--- config.mk ---
export PLATFORM = ihp-sg13g2
export DESIGN_NAME = iob2axi_burst_gen
export DESIGN_NICKNAME = d
export VERILOG_FILES = /design/src/rtl/iob2axi_burst_gen_pkg.sv /design/src/rtl/iob2axi_burst_calc.sv /design/src/rtl/iob2axi_burst_gen.sv
export SDC_FILE = /design/constraint.sdc
export NUM_CORES = 1
export LEC_CHECK = 0
export BUFFER_PORTS_ARGS = -buffer_cell sg13g2_buf_2
export CAP_MARGIN = 15
export CORE_UTILIZATION = 55
export CTS_CLUSTER_DIAMETER = 30
export DETAILED_ROUTE_END_ITERATION = 7
export PLACE_DENSITY_LB_ADDON = 0.25
export SETUP_SLACK_MARGIN = 0.05
export SYNTH_ARGS = -nofsm -noshare
export SYNTH_HDL_FRONTEND = slang
export SYNTH_SLANG_ARGS = --single-unit
--- constraint.sdc ---
create_clock -name clk -period 3.7 [get_ports clk]
set_clock_uncertainty 0.05 [all_clocks]
set_input_delay 0.185 -clock clk [delete_from_list [all_inputs] [get_ports clk]]
set_output_delay 0.185 -clock clk [all_outputs]
set_load 0.05 [all_outputs]
--- src/rtl/iob2axi_burst_gen_pkg.sv ---
// Shared types and constants for the IOb-to-AXI burst generator.
// Holds the AXI page geometry, response codes and the controller state encoding.
package iob2axi_burst_gen_pkg;

  // AXI bursts may not cross a 2^AXI_4K_W byte page.
  localparam int unsigned AXI_4K_W = 12;

  localparam logic [1:0] AXI_RESP_OKAY   = 2'b00;
  localparam logic [1:0] AXI_RESP_EXOKAY = 2'b01;
  localparam logic [1:0] AXI_RESP_SLVERR = 2'b10;
  localparam logic [1:0] AXI_RESP_DECERR = 2'b11;

  typedef enum logic [1:0] {
    StIdle,
    StIssue,
    StDrain
  } state_e;

  function automatic int unsigned umax(input int unsigned a, input int unsigned b);
    return (a > b) ? a : b;
  endfunction

endpackage

--- src/rtl/iob2axi_burst_calc.sv ---
// Combinational sizing of the next burst: beats limited by the remaining count, the
// maximum burst length and the distance to the next 4 KiB page.
module iob2axi_burst_calc
  import iob2axi_burst_gen_pkg::*;
#(
  parameter int unsigned AXI_ADDR_W    = 32,
  parameter int unsigned AXI_DATA_W    = 32,
  parameter int unsigned AXI_LEN_W     = 8,
  parameter int unsigned MAX_BURST_LEN = 256,
  parameter int unsigned XFER_LEN_W    = 16
) (
  input  logic [AXI_ADDR_W-1:0] addr_i,
  input  logic [XFER_LEN_W-1:0] remaining_i,
  output logic [XFER_LEN_W-1:0] beats_o,
  output logic [AXI_LEN_W-1:0]  len_o,
  output logic                  last_o,
  output logic [AXI_ADDR_W-1:0] next_addr_o
);

  localparam int unsigned ByteShift = $clog2(AXI_DATA_W / 8);
  // Wide enough for both the remaining count and a full page of bytes.
  localparam int unsigned CalcW     = umax(XFER_LEN_W, AXI_4K_W + 1);
  localparam logic [CalcW-1:0] PageBytes = CalcW'(1 << AXI_4K_W);
  localparam logic [CalcW-1:0] MaxBeats  = CalcW'(MAX_BURST_LEN);

  logic [CalcW-1:0] offset;
  logic [CalcW-1:0] room;
  logic [CalcW-1:0] rem;
  logic [CalcW-1:0] capped;
  logic [CalcW-1:0] beats;

  always_comb begin
    offset      = CalcW'(addr_i[AXI_4K_W-1:0]);
    room        = (PageBytes - offset) >> ByteShift;
    rem         = CalcW'(remaining_i);
    capped      = (rem < MaxBeats) ? rem : MaxBeats;
    beats       = (room < capped) ? room : capped;
    beats_o     = beats[XFER_LEN_W-1:0];
    len_o       = AXI_LEN_W'(beats - CalcW'(1));
    last_o      = (beats == rem);
    next_addr_o = addr_i + (AXI_ADDR_W'(beats) << ByteShift);
  end

endmodule

--- src/rtl/iob2axi_burst_gen.sv ---
// Splits one transfer request into AXI address-channel bursts that respect the 4 KiB
// boundary and the burst-length limit, with a bounded number of outstanding bursts.
module iob2axi_burst_gen
  import iob2axi_burst_gen_pkg::*;
#(
  parameter int unsigned AXI_ADDR_W      = 32,
  parameter int unsigned AXI_DATA_W      = 32,
  parameter int unsigned AXI_LEN_W       = 8,
  parameter int unsigned MAX_BURST_LEN   = 256,
  parameter int unsigned XFER_LEN_W      = 16,
  parameter int unsigned MAX_OUTSTANDING = 4
) (
  input  logic                  clk,
  input  logic                  rst,
  input  logic                  run_i,
  input  logic                  direction_i,
  input  logic [AXI_ADDR_W-1:0] addr_i,
  input  logic [XFER_LEN_W-1:0] length_i,
  output logic                  ready_o,
  output logic                  error_o,
  output logic                  cmd_valid_o,
  input  logic                  cmd_ready_i,
  output logic                  cmd_dir_o,
  output logic [AXI_ADDR_W-1:0] cmd_addr_o,
  output logic [AXI_LEN_W-1:0]  cmd_len_o,
  output logic                  cmd_last_o,
  input  logic                  done_valid_i,
  input  logic                  done_err_i
);

  localparam int unsigned OutW = $clog2(MAX_OUTSTANDING + 1);
  localparam logic [OutW-1:0]       MaxOut    = OutW'(MAX_OUTSTANDING);
  localparam logic [AXI_ADDR_W-1:0] AlignMask = AXI_ADDR_W'(AXI_DATA_W / 8 - 1);

  state_e                state_q, state_d;
  logic [AXI_ADDR_W-1:0] addr_q, addr_d;
  logic [XFER_LEN_W-1:0] rem_q, rem_d;
  logic                  dir_q, dir_d;
  logic [OutW-1:0]       out_q, out_d;
  logic                  error_q, error_d;

  logic [XFER_LEN_W-1:0] beats;
  logic [AXI_LEN_W-1:0]  burst_len;
  logic                  burst_last;
  logic [AXI_ADDR_W-1:0] next_addr;
  logic                  cmd_valid;
  logic                  cmd_hs;
  logic                  done_ok;

  iob2axi_burst_calc #(
    .AXI_ADDR_W   (AXI_ADDR_W),
    .AXI_DATA_W   (AXI_DATA_W),
    .AXI_LEN_W    (AXI_LEN_W),
    .MAX_BURST_LEN(MAX_BURST_LEN),
    .XFER_LEN_W   (XFER_LEN_W)
  ) u_calc (
    .addr_i     (addr_q),
    .remaining_i(rem_q),
    .beats_o    (beats),
    .len_o      (burst_len),
    .last_o     (burst_last),
    .next_addr_o(next_addr)
  );

  always_comb begin
    state_d = state_q;
    addr_d  = addr_q;
    rem_d   = rem_q;
    dir_d   = dir_q;
    out_d   = out_q;
    error_d = error_q;

    cmd_valid = (state_q == StIssue) && (out_q < MaxOut) && !error_q;
    cmd_hs    = cmd_valid && cmd_ready_i;
    done_ok   = done_valid_i && (out_q != '0);

    if (cmd_hs && !done_ok) begin
      out_d = out_q + OutW'(1);
    end else if (!cmd_hs && done_ok) begin
      out_d = out_q - OutW'(1);
    end
    // A completion with nothing outstanding is a protocol violation.
    if (done_valid_i && (done_err_i || (out_q == '0))) begin
      error_d = 1'b1;
    end

    unique case (state_q)
      StIdle: begin
        if (run_i) begin
          if ((length_i == '0) || ((addr_i & AlignMask) != '0)) begin
            error_d = 1'b1;
          end else begin
            error_d = 1'b0;
            addr_d  = addr_i;
            rem_d   = length_i;
            dir_d   = direction_i;
            state_d = StIssue;
          end
        end
      end
      StIssue: begin
        if (cmd_hs) begin
          addr_d = next_addr;
          rem_d  = rem_q - beats;
          if (burst_last) begin
            state_d = StDrain;
          end
        end
        if (error_d) begin
          state_d = (out_d == '0) ? StIdle : StDrain;
        end
      end
      StDrain: begin
        if (out_d == '0) begin
          state_d = StIdle;
        end
      end
      default: state_d = StIdle;
    endcase
  end

  always_ff @(posedge clk or posedge rst) begin
    if (rst) begin
      state_q <= StIdle;
      addr_q  <= '0;
      rem_q   <= '0;
      dir_q   <= 1'b0;
      out_q   <= '0;
      error_q <= 1'b0;
    end else begin
      state_q <= state_d;
      addr_q  <= addr_d;
      rem_q   <= rem_d;
      dir_q   <= dir_d;
      out_q   <= out_d;
      error_q <= error_d;
    end
  end

  // Length/last are only meaningful while issuing; zero otherwise.
  assign ready_o     = (state_q == StIdle);
  assign error_o     = error_q;
  assign cmd_valid_o = cmd_valid;
  assign cmd_dir_o   = dir_q;
  assign cmd_addr_o  = addr_q;
  assign cmd_len_o   = (state_q == StIssue) ? burst_len : '0;
  assign cmd_last_o  = (state_q == StIssue) ? burst_last : 1'b0;

endmodule

--- ihp-sg13g2_excerpts/config.mk ---
# From ihp-sg13g2/config.mk (excerpt)
# The design's config.mk overrides what is set with ?=.
export DONT_USE_CELLS += \
sg13g2_lgcp_1 \
sg13g2_sighold \
sg13g2_slgcp_1 \
sg13g2_dfrbp_2
export CORE_MARGIN ?= 17.5
export PLACE_DENSITY ?= 0.65
export MIN_ROUTING_LAYER    ?= Metal2
export MAX_ROUTING_LAYER    ?= Metal5
--- ihp-sg13g2_excerpts/tech.lef ---
# From ihp-sg13g2/lef/sg13g2_tech.lef (excerpt)
LAYER Metal1
  TYPE ROUTING ;
  DIRECTION HORIZONTAL ;
  PITCH 0.42 ;
  WIDTH 0.16 ;
END Metal1
LAYER Metal2
  TYPE ROUTING ;
  DIRECTION VERTICAL ;
  PITCH 0.48 ;
  WIDTH 0.20 ;
END Metal2
LAYER Metal3
  TYPE ROUTING ;
  DIRECTION HORIZONTAL ;
  PITCH 0.42 ;
  WIDTH 0.20 ;
END Metal3
LAYER Metal4
  TYPE ROUTING ;
  DIRECTION VERTICAL ;
  PITCH 0.48 ;
  WIDTH 0.20 ;
END Metal4
LAYER Metal5
  TYPE ROUTING ;
  DIRECTION HORIZONTAL ;
  PITCH 0.42 ;
  WIDTH 0.20 ;
END Metal5
# From ihp-sg13g2/lef/sg13g2_stdcell.lef (excerpt)
SITE CoreSite
  CLASS CORE ;
  SIZE 0.48 BY 3.78 ;
END CoreSite
--- ihp-sg13g2_excerpts/setRC.tcl ---
# From ihp-sg13g2/setRC.tcl (excerpt)
# Resistance in kohm and capacitance in pF, per um of wire. Final timing uses extracted values instead.
set_layer_rc -layer Metal2 -resistance 2.53519E-03 -capacitance 1.69121E-04
set_layer_rc -layer Metal3 -resistance 1.54329E-03 -capacitance 1.82832E-04
set_layer_rc -layer Metal4 -resistance 6.31424E-04 -capacitance 1.66454E-04
set_layer_rc -layer Metal5 -resistance 6.84051E-04 -capacitance 8.57431E-05
set_wire_rc -signal -resistance 2.07259E-03 -capacitance 1.73072E-04
set_wire_rc -clock -resistance 2.48603E-03 -capacitance 1.44812E-04
--- ihp-sg13g2_excerpts/cells.lib ---
/* Excerpt of the cell library that the flow read, with its values unchanged. Cells: for some kinds
   of gate, the type with the most instances after synthesis of run 1. It also covers part of the
   worst setup path after synthesis of run 1. Delay tables are given for some arcs of that path.
   Where several tables fit an arc's edges, the slowest sets its delay; tables that set no delay on
   this path are left out. The other tables are samples, cut to their first index points. Other
   cells, attributes and tables are omitted. */
/* ihp-sg13g2/lib/sg13g2_stdcell_typ_1p20V_25C.lib */
library (sg13g2_stdcell_typ_1p20V_25C) {
  delay_model : table_lookup;
  capacitive_load_unit (1,pf);
  leakage_power_unit : "1pW";
  time_unit : "1ns";
  voltage_unit : "1V";
  nom_temperature : 25;
  nom_voltage : 1.2;
  operating_conditions (sg13g2_stdcell_typ_1p20V_25C) {
    process : 1;
    temperature : 25;
    voltage : 1.2;
  }
  power_lut_template (POWER_7x7ds1) {
    variable_1 : input_transition_time;
    variable_2 : total_output_net_capacitance;
  }
  lu_table_template (TIMING_DELAY_7x7ds1) {
    variable_1 : input_net_transition;
    variable_2 : total_output_net_capacitance;
  }
  cell (sg13g2_a21oi_2) {
    area : 14.5152;
    pin (Y) {
      direction : "output";
      function : "!((A1*A2)+B1)";
      timing () {
        related_pin : "B1";
        timing_sense : negative_unate;
        timing_type : combinational;
        when : "(A1 * !A2)";
        cell_rise (TIMING_DELAY_7x7ds1) {
          index_1 ("0.0186, 0.0966, 0.174, 0.3294, 0.6408, 1.263, 2.5074");
          index_2 ("0.001, 0.0468, 0.078, 0.1296, 0.216, 0.36, 0.6");
          values ( \
            "0.0401992, 0.177198, 0.267732, 0.416975, 0.666553, 1.08196, 1.77466", \
            "0.0660543, 0.212434, 0.303201, 0.452871, 0.702881, 1.11871, 1.81278", \
            "0.0811689, 0.246335, 0.338157, 0.487712, 0.737717, 1.15453, 1.84717", \
            "0.101726, 0.305888, 0.406276, 0.560024, 0.810386, 1.22611, 1.91903", \
            "0.129708, 0.396979, 0.519972, 0.694218, 0.957056, 1.37613, 2.06865", \
            "0.166471, 0.522301, 0.680492, 0.899651, 1.20706, 1.66057, 2.36242", \
            "0.214104, 0.6855, 0.900527, 1.18816, 1.58371, 2.13, 2.91472" \
          );
        }
      }
    }
    pin (A1) {
      direction : "input";
      capacitance : 0.00581304;
    }
    pin (A2) {
      direction : "input";
      capacitance : 0.00608028;
    }
    pin (B1) {
      direction : "input";
      capacitance : 0.00564011;
    }
  }
  cell (sg13g2_buf_4) {
    area : 14.5152;
    pin (X) {
      direction : "output";
      function : "A";
      timing () {
        related_pin : "A";
        timing_sense : positive_unate;
        timing_type : combinational;
        cell_fall (TIMING_DELAY_7x7ds1) {
          index_1 ("0.0186, 0.0966, 0.174, 0.3294, 0.6408, 1.263, 2.5074");
          index_2 ("0.001, 0.0936, 0.156, 0.2592, 0.432, 0.72, 1.2");
          values ( \
            "0.0624446, 0.126646, 0.162059, 0.219971, 0.3164, 0.47678, 0.744084", \
            "0.0998451, 0.165055, 0.200625, 0.258456, 0.354944, 0.515315, 0.782426", \
            "0.124525, 0.191821, 0.227359, 0.285247, 0.381483, 0.541902, 0.809068", \
            "0.159644, 0.231784, 0.267445, 0.325087, 0.421314, 0.581694, 0.848629", \
            "0.206049, 0.287523, 0.324136, 0.381138, 0.476863, 0.636349, 0.903047", \
            "0.260422, 0.356317, 0.393672, 0.451581, 0.546171, 0.704788, 0.970741", \
            "0.316414, 0.433542, 0.476436, 0.536923, 0.632485, 0.792146, 1.05667" \
          );
        }
      }
    }
    pin (A) {
      direction : "input";
      capacitance : 0.00370215;
    }
  }
  cell (sg13g2_nand2_1) {
    area : 7.2576;
    cell_leakage_power : 81.2456;
    pin (Y) {
      direction : "output";
      function : "!(A*B)";
    }
    pin (A) {
      direction : "input";
      capacitance : 0.00288593;
    }
    pin (B) {
      direction : "input";
      capacitance : 0.00297812;
    }
  }
  cell (sg13g2_nor2_1) {
    area : 7.2576;
    cell_leakage_power : 82.9235;
    pin (Y) {
      direction : "output";
      function : "!(A+B)";
      internal_power () {
        related_pin : "B";
        rise_power (POWER_7x7ds1) {
          index_1 ("0.0186, 0.0966, 0.174");
          index_2 ("0.001, 0.0234");
          values ( \
            "0.00214703, 0.00254861", \
            "0.00206685, 0.00230515", \
            "0.00221496, 0.00228389" \
          );
        }
      }
    }
    pin (A) {
      direction : "input";
      capacitance : 0.00304068;
    }
    pin (B) {
      direction : "input";
      capacitance : 0.00291906;
    }
  }
  cell (sg13g2_o21ai_1) {
    area : 9.072;
    cell_leakage_power : 126.64;
    pin (Y) {
      direction : "output";
      function : "!((A1+A2)*B1)";
      internal_power () {
        related_pin : "B1";
        rise_power (POWER_7x7ds1) {
          index_1 ("0.0186, 0.0966, 0.174");
          index_2 ("0.001, 0.0234, 0.039");
          values ( \
            "0.00172614, 0.00224959, 0.00224182", \
            "0.00156982, 0.00200902, 0.00204874", \
            "0.00172095, 0.00186158, 0.00200056" \
          );
        }
      }
    }
    pin (A1) {
      direction : "input";
      capacitance : 0.00337155;
    }
    pin (A2) {
      direction : "input";
      capacitance : 0.0033406;
    }
    pin (B1) {
      direction : "input";
      capacitance : 0.00320963;
    }
  }
}
### Cells and area after synthesis of run 1, for the excerpt's cell types

Instances and area:

| library cell | number | total area (sq um) |
|---|---|---|
| o21ai_1 | 77 | 698.5 |
| nor2_1 | 77 | 558.8 |
| nand2_1 | 69 | 500.8 |
| buf_4 | 10 | 145.2 |
| a21oi_2 | 4 | 58.1 |
| other types (29) | 537 | 7784.9 |
| total | 774 | 9746.2 |

### Slew, load and delay along the worst setup path after synthesis of run 1

OpenSTA, ideal clock, no wires.

| launch | value |
|---|---|
| kind | register -> output |
| launch clock arrival | 0.0000 ns |

Arcs:

| library cell | timing arc | transitions | input transition (ns) | fanout | load capacitance (pF) | arc delay (ns) | output arrival (ns) |
|---|---|---|---|---|---|---|---|
| dfrbpq_1 | CLK -> Q | rise -> fall | 0.0000 | 2 | 0.0536 | 0.2669 | 0.2669 |
| buf_4 | A -> X | fall -> fall | 0.1684 | 10 | 0.0314 | 0.1448 | 0.4117 |
| nor4_2 | C -> Y | fall -> rise | 0.0436 | 3 | 0.0146 | 0.1813 | 0.5930 |
| buf_4 | A -> X | rise -> rise | 0.1939 | 10 | 0.0313 | 0.1738 | 0.7668 |
| nand3_1 | B -> Y | rise -> fall | 0.0548 | 1 | 0.0026 | 0.0752 | 0.8420 |
| buf_2 | A -> X | fall -> fall | 0.0674 | 6 | 0.0194 | 0.1088 | 0.9508 |
| a21o_1 | A1 -> X | fall -> fall | 0.0436 | 1 | 0.0029 | 0.1071 | 1.0579 |
| a221oi_1 | B1 -> Y | fall -> rise | 0.0283 | 2 | 0.0060 | 0.1434 | 1.2013 |
| nor3_1 | C -> Y | rise -> fall | 0.1451 | 2 | 0.0082 | 0.0828 | 1.2841 |
| a21oi_2 | B1 -> Y | fall -> rise | 0.0598 | 7 | 0.0331 | 0.1534 | 1.4374 |
| nor2_2 | B -> Y | rise -> fall | 0.1636 | 7 | 0.0201 | 0.1003 | 1.5377 |
| buf_2 | A -> X | fall -> fall | 0.0683 | 10 | 0.0295 | 0.1229 | 1.6606 |
| a22oi_1 | A1 -> Y | fall -> rise | 0.0578 | 3 | 0.0114 | 0.1305 | 1.7911 |
| nand3_1 | C -> Y | rise -> fall | 0.1403 | 2 | 0.0079 | 0.1375 | 1.9286 |
| nor2_1 | B -> Y | fall -> rise | 0.0965 | 4 | 0.0143 | 0.1442 | 2.0729 |
| nand4_1 | D -> Y | rise -> fall | 0.1422 | 2 | 0.0081 | 0.1778 | 2.2507 |
| xnor2_1 | B -> Y | fall -> fall | 0.1346 | 1 | 0.0028 | 0.1219 | 2.3726 |
| nor2_1 | B -> Y | fall -> rise | 0.0501 | 1 | 0.0500 | 0.3356 | 2.7081 |

| at the end point | value |
|---|---|
| arrival time | 2.7081 ns |
| required time | 3.4650 ns |
| setup slack | 0.7569 ns |

==> qor.yml, run 1 <==
ys_types: 34
slew_violations: 0
clkTransAtPathRegs_ps: 50
core_area_sq_um: 17000
p_leak_nw: 441
reg2reg_from: "cmd_addr_o[0]$_DFFE_PP0P_"
dieWidth_um: 168
grt_max_degree: 9
wl_mm: 25.8
syn_to_final_growth_pct: 9.64
ys_seq_elements: 55
whs_ps: 85.8
worstSetupPathType: "reg -> out"
setup_violations: 0
firstDrtPassIters: 5
remaining_drc_errors: 0
cp.depth: 17
synth_top_area_share_pct: 27.6
path_buf_inv: 4
cp_slowest_cell: "dfrbpq_1"
vias: 6490
layout.nets: 949
cts_root_buffer: "buf_4"
busiest_layer: "Metal2"
cp-end-kind: "primary output"
dp_hpwl_mm: 20.8
via_per_inst: 7.27
drt_iter0_markers: 567
htreeDepth: 3
hold-path-endpoint: "cmd_addr_o[30]$_DFFE_PP0P_"
grtUsageTotal_pct: 12.2
place.gp.congestion: 0.573
grtUsagemetal2_pct: 30.9
grtUsagemetal3_pct: 18.8
hold_path_class: "in -> reg"
ir_drop_mv: 2.81
taps: 0
syn_nets: 829
final_common_cell: "buf_2"
initial_core_util_pct: 57.2
yosysWarnings: 1
hold_buffers: 0
synth_area_leaders: "dfrbpq_1 (28%), o21ai_1 (7.2%), nor2_1 (5.7%), nand2_1 (5.1%), a21oi_1 (4.7%)"
fillCellCount: 945
crit_arrival_ps: 3150
fin_crit_sh_pct: 91.6
cp_top_family: "simple AND/OR/NAND/NOR gates"
grt_use_metal4_pct: 0.467
worstRegToRegCells: 16
drive_above_1_share_pct: 14.4
cpPeakStageDelay_ps: 250
power_w: 0.00270
cts_tree: "built"
crit_fanout: 8
crit_chain: "nor4_2 -> buf_2 -> buf_1 -> nand3_1 -> a21oi_1 -> nor4_2 -> nor4_2 -> a21o_2 -> buf_1 -> a21oi_1 -> a22oi_1 -> nand3_1 -> nor2_2 -> nand4_1 -> xnor2_1 -> nor2_1 -> buf_2"
cts_buffer_depth: 2
hold_depth: 3
maxCapViolCount: 0
io_buffers: 99
tightest_slew_ps: 455
synth_area_sq_um: 9750
grt_overflow: 0
reg2reg_slack_ps: 340
rsz0062_at_grt: "no"
clock.fmax_mhz: 295
worstPathRequired_ps: 3460
clkLatencyLatePin_ps: 240
clkSinkCount: 55
yosysSeqAreaShare_pct: 27.6
layout_common_cells: "buf_2 (103), o21ai_1 (77), nor2_1 (76)"
dieArea_sq_um: 28300
antenna_found_initial: 0
io_pins: 100
cts_made_buffers: 9
slew_headroom_pct: 81.8
n_antenna_cell: 0
start_kind: "register"
min_period_ps: 3390
tns_ps: 0
p_per_area_nw_per_um2: 252
holdCritStartpoint: "addr_i[30]"
antenna_left: 0
grt_pass1_vias: 6129
die_height_um: 168
hold_violations: 0
synth_cells: 774
ys.flop_type: "dfrbpq_1"
yosys.area.top_type: "dfrbpq_1"
synth.avg_cell_area_sq_um: 12.6
grt_pass1_wl_mm: 40.5
drv_fanout: 0
routedWlPerCell_um: 28.9
std_cell_rows: 34
worstReg2RegEnd: "rem_q[12]$_DFFE_PP0P_"
path_common_cell: "nor4_2"
status: "completed"
==> what timing repair did <==
action,in CTS,in global routing
setup endpoints to repair,0,25
gates resized for setup,0,1
setup buffers,0,10
==> where the power goes <==
group / switching [W] / internal [W]
Sequential: 0.000135 / 0.000974
Combinational: 0.000902 / 0.000462
Clock: 0.000131 / 0.0000908
Total: 0.00117 / 0.00153
==> how the worst max path moves through the flow <==
stage | from | endpoint | slack (ps)
floorplan | cmd_addr_o[2]$_DFFE_PP0P_ | cmd_len_o[7] | 760
global placement | cmd_addr_o[1]$_DFFE_PP0P_ | rem_q[12]$_DFFE_PP0P_ | 470
detailed placement | cmd_addr_o[1]$_DFFE_PP0P_ | rem_q[12]$_DFFE_PP0P_ | 330
CTS | cmd_addr_o[1]$_DFFE_PP0P_ | cmd_len_o[7] | 110
global route | cmd_addr_o[0]$_DFFE_PP0P_ | cmd_len_o[7] | 40
finish | cmd_addr_o[0]$_DFFE_PP0P_ | cmd_len_o[7] | 310
==> registers in the layout (all words and copies together), names as in the netlist <==
register and flops:
error_o 1, state_q 2, cmd_dir_o 1, cmd_addr_o 32, rem_q 16, out_q 3
==> layout make-up <==
cell class	count	area [sq um]	area share, %
repair buffers	177	1470	13.8
clock inverters	1	5.44	0.0509
multi-input cells	617	6200	58.0
flip-flops and latches	55	2690	25.2
clock buffers	9	131	1.22
inverters	34	185	1.73
==> layer usage <==
metal	share of wire, %	wire, um
Metal3	45	11600
Metal2	47	12200
Metal4	7.8	2020
Metal5	0.027	7
==> kinds of logic after synthesis <==
kind of cell,count (synthesis),share of synthesized area [%]
AND/OR/NAND/NOR,377,35.7
XOR/XNOR,25,3.72
flip-flops,55,27.6
buffers and inverters,102,8.79
AO/OA/AOI/OAI,205,22.3
multiplexers,10,1.86
==> cells in the mapped netlist, drive strengths merged (22+ instances only) <==
cell / count
nor3: 46
nor2: 80
o21ai: 77
nand4: 22
dfrbpq: 55
buf: 68
nand2b: 23
nand3: 34
nand2: 71
a21o: 24
and2: 22
inv: 34
a221oi: 31
a21oi: 54
nor4: 27
==> metrics by stage <==
| step | std cells | cell area [sq um] | util (%) | worst slack, ps |
|---|---|---|---|---|
| after floorplan | 774 | 9750 | - | 757 |
| after global placement | 873 | 10500 | 61.5 | 468 |
| after detailed placement | 873 | 10500 | 61.5 | 332 |
| after CTS | 883 | 10600 | 62.3 | 105 |
| after global routing | 893 | 10700 | 62.8 | 44.5 |
| final | 893 | 10700 | 62.8 | 312 |
==> worst min-delay path, cell delays in order <==
cell      delay (ps)
buf_2             60
nor2_1            60
a221oi_1          40
No activity file was read; power rests on OpenSTA's default activity.
==> inputs of run 2 (changes only) <==
PLACE_DENSITY = 0.78   (was default)
PLACE_DENSITY_LB_ADDON = default   (was 0.25)
==> run 2 against run 1 <==
Net effect:
- first-iteration DRC count decreased by 4.6%
- sequential share of layout area is 0.16 points lower
- non-clock buffer count rose by 4
- via count rose by 0.66%
- power is 0.69% higher
- register-to-register slack gained 30 ps
- flip-flop and latch count unchanged
- critical path depth unchanged
- clock power barely moved
- setup slack gained 42 ps
==> qor.yml, run 2 (synthesized netlist as in run 1, its figures left out) <==
status: "completed"  # unchanged
tightest_slew_ps: 501  # was 455 ps
htreeDepth: 3  # unchanged
layout.nets: 953  # was 949
grt_pass1_vias: 6091  # was 6,129
crit_arrival_ps: 3110  # was 3150 ps
clkTransAtPathRegs_ps: 50  # about the same
taps: 0  # unchanged
p_per_area_nw_per_um2: 252  # about the same
clock.fmax_mhz: 299  # was 295 MHz
final_common_cell: "buf_2"  # unchanged
dp_hpwl_mm: 20.7  # was 20.8 mm
rsz0062_at_grt: "no"  # unchanged
core_area_sq_um: 17000  # unchanged
cts_root_buffer: "buf_4"  # unchanged
drive_above_1_share_pct: 14.4  # about the same
finish.utilization_pct: 63.2  # was 62.8%
routedWlPerCell_um: 28.7  # was 28.9 um
wl_mm: 25.7  # was 25.8 mm
maxCapViolCount: 0  # unchanged
antenna_left: 0  # unchanged
drt_iter0_markers: 541  # was 567
drv_fanout: 0  # unchanged
firstDrtPassIters: 5  # unchanged
setup_violations: 0  # unchanged
start_kind: "register"  # unchanged
grtUsageTotal_pct: 12.0  # was 12.2%
worstSetupPathType: "reg -> out"  # unchanged
crit_chain: "buf_1 -> nor2_1 -> nand2_2 -> xnor2_1 -> a21o_1 -> or3_1 -> a21oi_2 -> nor2_2 -> buf_1 -> buf_1 -> a22oi_1 -> nand3_1 -> nor2_2 -> nand4_1 -> xnor2_1 -> nor2_1 -> buf_2"  # was nor4_2 -> buf_2 -> buf_1 -> nand3_1 -> a21oi_1 -> nor4_2 -> nor4_2 -> a21o_2 -> buf_1 -> a21oi_1 -> a22oi_1 -> nand3_1 -> nor2_2 -> nand4_1 -> xnor2_1 -> nor2_1 -> buf_2
n_antenna_cell: 0  # unchanged
fin_crit_sh_pct: 90.4  # was 91.6%
syn_to_final_growth_pct: 10.3  # was 9.64%
grt_overflow: 0  # unchanged
via_per_inst: 7.28  # was 7.27
dieArea_sq_um: 28300  # unchanged
die_height_um: 168  # unchanged
largest_register_ffs: 32  # unchanged
cp-end-kind: "primary output"  # unchanged
tns_ps: 0  # unchanged
io_pins: 100  # unchanged
path_common_cell: "buf_1"  # was nor4_2
slew_headroom_pct: 80.0  # was 81.8%
cts_buffer_depth: 2  # unchanged
p_leak_nw: 445  # was 441 nW
grt_max_degree: 9  # unchanged
hold_violations: 0  # unchanged
initial_core_util_pct: 57.2  # unchanged
ir_drop_mv: 4.10  # was 2.81 mV
clkSinkCount: 55  # unchanged
layout_common_cells: "buf_2 (100), buf_1 (79), o21ai_1 (77)"  # was buf_2 (103), o21ai_1 (77), nor2_1 (76)
slew_violations: 0  # unchanged
hold_path_class: "in -> reg"  # unchanged
crit_fanout: 8  # unchanged
cpPeakStageDelay_ps: 260  # was 250 ps
hold_buffers: 0  # unchanged
vias: 6533  # was 6,490
min_period_ps: 3350  # was 3390 ps
antenna_found_initial: 0  # unchanged
remaining_drc_errors: 0  # unchanged
grt_pass1_wl_mm: 40.0  # was 40.5 mm
cp_slowest_cell: "dfrbpq_1"  # unchanged
place.gp.congestion: 0.554  # was 0.573
clkLatencyLatePin_ps: 230  # was 240 ps
cts_made_buffers: 9  # unchanged
worstPathRequired_ps: 3460  # about the same
std_cell_rows: 34  # unchanged
cts_tree: "built"  # unchanged
dieWidth_um: 168  # unchanged
io_buffers: 99  # unchanged
[run 2: worst paths after layout]
| path | start | end | slack (ps) | depth (start not counted) |
|---|---|---|---|---|
| hold reg to reg | cmd_dir_o$_DFFE_PP0P_ | cmd_dir_o$_DFFE_PP0P_ | 270 | 1 |
| min in group asynchronous | rst | cmd_addr_o[21]$_DFFE_PP0P_ | 250 | 2 |
| setup reg to reg | cmd_addr_o[4]$_DFFE_PP0P_ | rem_q[12]$_DFFE_PP0P_ | 370 | 16 |
| max in group asynchronous | rst | rem_q[0]$_DFFE_PP0P_ | 2560 | 5 |
| setup / recovery | cmd_addr_o[4]$_DFFE_PP0P_ | cmd_len_o[7] | 350 | 17 |
| hold / removal | addr_i[30] | cmd_addr_o[30]$_DFFE_PP0P_ | 80 | 3 |
[run 2: area by class of cell]
| cell class | count | area (sq um) |
|---|---|---|
| clock buffer | 9 | 131 |
| clock inverter | 1 | 5.44 |
| fill | 896 | 6270 |
| inverter | 34 | 185 |
| multi-input combinational | 617 | 6210 |
| sequential | 55 | 2690 |
| timing repair buffer | 181 | 1530 |
[run 2: layer usage]
metal / vias to the layer above / GRT usage (%) / wire (um)
Metal1: 3075 / - / -
Metal2: 3037 / 29.7 / 11700
Metal3: 415 / 19.0 / 11700
Metal4: 6 / 0.805 / 2300
Metal5: - / 0 / 37
[run 2: report_power, final]
group	internal [W]	switching (W)
Sequential	0.000974	0.000139
Clock	0.0000910	0.000134
Combinational	0.000474	0.000903
Total	0.00154	0.00118
[run 2: per-stage QoR]
step / hold slack (ps) / setup slack (ps) / cells / total power [W] / instance area, sq um
floorplan: 240 / 757 / 774 / 0.00214 / 9750
global placement: 252 / 468 / 875 / 0.00240 / 10500
detailed placement: 262 / 240 / 875 / 0.00244 / 10500
CTS: 73.6 / 55.8 / 885 / 0.00266 / 10600
global route: 66.1 / 97.5 / 897 / 0.00287 / 10800
finish: 84.0 / 354 / 897 / 0.00271 / 10800
[run 2: timing repair]
item / CTS / global route
endpoints found under the setup margin: 0 / 32
resized for setup: 0 / 2
setup buffers: 0 / 12
[run 2: worst max-delay path, delay by kind of cell (launching register included)]
kind            cells  cell delay (ps)
compound gates      3              440
buf+inv             4              600
xor+xnor            2              300
simple gates        8             1280
flops               1              260
==> inputs of run 3 (changes only) <==
CORE_ASPECT_RATIO = 0.7   (was default)
==> run 3 against run 2 <==
Net effect:
- worst hold slack improved by 52 ps
- utilization down 0.90 points
- sequential share of layout area decreased by 0.13 points
- final cell count increased by 0.11%
- power increased by 4.7%
- flip-flop and latch count did not move
- wire length grew 4.3%
- non-clock buffer count increased by 1
- via count rose by 0.73%
- critical path depth fell by 1
- largest power group unchanged
- highest routed layer unchanged
==> qor.yml, run 3 (synthesized netlist as in run 1, its figures left out) <==
die_height_um: 146  # was 168 um
worstRegToRegCells: 16  # unchanged
worstReg2RegEnd: "cmd_addr_o[21]$_DFFE_PP0P_"  # was rem_q[12]$_DFFE_PP0P_
reg2reg_from: "cmd_addr_o[4]$_DFFE_PP0P_"  # unchanged
wl_mm: 26.8  # was 25.7 mm
cts_root_buffer: "buf_8"  # was buf_4
grt_pass1_vias: 6420  # was 6,091
hold_violations: 0  # unchanged
setup_violations: 0  # unchanged
grt_overflow: 0  # unchanged
clock.fmax_mhz: 289  # was 299 MHz
via_per_inst: 7.33  # was 7.28
layout.nets: 954  # was 953
largest_register_ffs: 32  # unchanged
grt_pass1_wl_mm: 42.6  # was 40.0 mm
clkTransAtPathRegs_ps: 30  # was 50 ps
holdCritStartpoint: "addr_i[11]"  # was addr_i[30]
grt_max_degree: 9  # unchanged
syn_to_final_growth_pct: 10.9  # was 10.3%
place.gp.congestion: 0.556  # was 0.554
fin_crit_sh_pct: 93.4  # was 90.4%
reg2reg_slack_ps: 350  # was 370 ps
antenna_found_initial: 0  # unchanged
slew_headroom_pct: 82.8  # was 80.0%
clkSinkCount: 55  # unchanged
crit_fanout: 8  # unchanged
ir_drop_mv: 5.61  # was 4.10 mV
wl_metal4_mm: 1.85  # was 2.30 mm
dieArea_sq_um: 28400  # was 28,300 sq um
n_antenna_cell: 0  # unchanged
cts_tree: "built"  # unchanged
remaining_drc_errors: 0  # unchanged
dp_hpwl_mm: 21.5  # was 20.7 mm
final_common_cell: "buf_2"  # unchanged
io_pins: 100  # unchanged
wl_metal2_mm: 12.5  # was 11.7 mm
hold_depth: 3  # unchanged
drive_above_1_share_pct: 14.4  # about the same
rsz0062_at_grt: "no"  # unchanged
p_leak_nw: 459  # was 445 nW
htreeDepth: 3  # unchanged
tns_ps: 0  # unchanged
routedWlPerCell_um: 29.8  # was 28.7 um
maxCapViolCount: 0  # unchanged
worstSetupPathType: "reg -> out"  # unchanged
crit_arrival_ps: 3220  # was 3110 ps
core_area_sq_um: 17400  # was 17,000 sq um
fillCellCount: 951  # was 896
clkLatencyLatePin_ps: 180  # was 230 ps
firstDrtPassIters: 5  # unchanged
cts_made_buffers: 9  # unchanged
tightest_slew_ps: 432  # was 501 ps
std_cell_rows: 29  # was 34
cp-end-kind: "primary output"  # unchanged
wl_metal3_mm: 12.4  # was 11.7 mm
io_buffers: 99  # unchanged
dieWidth_um: 194  # was 168 um
whs_ps: 136  # was 84.0 ps
grtUsageTotal_pct: 12.6  # was 12.0%
min_period_ps: 3460  # was 3350 ps
slew_violations: 0  # unchanged
status: "completed"  # unchanged
antenna_left: 0  # unchanged
drt_iter0_markers: 660  # was 541
layout_common_cells: "buf_2 (102), buf_1 (79), o21ai_1 (77)"  # was buf_2 (100), buf_1 (79), o21ai_1 (77)
initial_core_util_pct: 56.1  # was 57.2%
p_per_area_nw_per_um2: 263  # was 252 nW/um^2
hold_path_class: "in -> reg"  # unchanged
start_kind: "register"  # unchanged
drv_fanout: 0  # unchanged
worstPathRequired_ps: 3460  # about the same
cts_buffer_depth: 2  # unchanged
taps: 0  # unchanged
vias: 6581  # was 6,533
hold-path-endpoint: "cmd_addr_o[11]$_DFFE_PP0P_"  # was cmd_addr_o[30]$_DFFE_PP0P_
-- run 3: layout make-up --
cell class              instances  area [sq um]  area share, %
flip-flops and latches         55          2690           24.9
inverters                      34           185           1.71
clock inverters                 1          5.44         0.0504
multi-input cells             617          6200           57.4
clock buffers                   9           212           1.96
repair buffers                182          1510           14.0
-- run 3: power breakdown --
| part | internal [W] | switching, W | total [W] |
|---|---|---|---|
| clock | 0.000180 | 0.000148 | 0.000328 |
| sequential | 0.000978 | 0.000137 | 0.00112 |
| combinational | 0.000474 | 0.000923 | 0.00140 |
| total | 0.00163 | 0.00121 | 0.00284 |
-- run 3: metrics by stage --
step | worst slack [ps] | power, W | instance area, sq um | std cells | util [%]
after floorplan | 757 | 0.00214 | 9750 | 774 | -
after global placement | 371 | 0.00242 | 10500 | 881 | 60.6
after detailed placement | 298 | 0.00246 | 10500 | 881 | 60.6
after CTS | 76.6 | 0.00279 | 10700 | 891 | 61.9
after global routing | 78.8 | 0.00300 | 10800 | 898 | 62.3
final | 243 | 0.00284 | 10800 | 898 | 62.3
-- run 3: routing by layer --
metal / global-route usage, % / share of wire [%] / vias up
Metal1: - / - / 3070
Metal2: 29.8 / 47 / 3138
Metal3: 21.3 / 46 / 361
Metal4: 0.124 / 6.9 / 12
Metal5: 0 / 0.22 / -
-- run 3: worst max-delay path: stages, from the launching register on --
cell and delay (ps):
dfrbpq_1 230, nor4_1 410, nand2_1 350, nand2_1 100, o21ai_1 100, nor4_2 160, a21o_2 210, buf_2 150
a21oi_1 190, a22oi_1 220, nand3_1 210, nor2_2 150, nand4_1 120, buf_2 120, xnor2_1 110, nor2_1 70
buf_2 150
-- run 3: repair_timing --
action / in CTS / in global routing
hold buffers: 0 / 0
setup buffers: 0 / 7
gates resized for setup: 0 / 1
setup endpoints to repair: 0 / 9
-- run 3: worst max path at each step --
stage                               from            to  slack, ps  cells past startpoint
3_3_place_gp   cmd_addr_o[1]$_DFFE_PP0P_  cmd_len_o[7]        370                     15
4_1_cts        cmd_addr_o[1]$_DFFE_PP0P_  cmd_len_o[7]         80                     16
5_1_grt            rem_q[10]$_DFFE_PP0P_  cmd_len_o[7]         80                     17
2_1_floorplan  cmd_addr_o[2]$_DFFE_PP0P_  cmd_len_o[7]        760                     17
6_report       cmd_addr_o[4]$_DFFE_PP0P_  cmd_len_o[7]        240                     16
3_5_place_dp   cmd_addr_o[1]$_DFFE_PP0P_  cmd_len_o[7]        300                     16
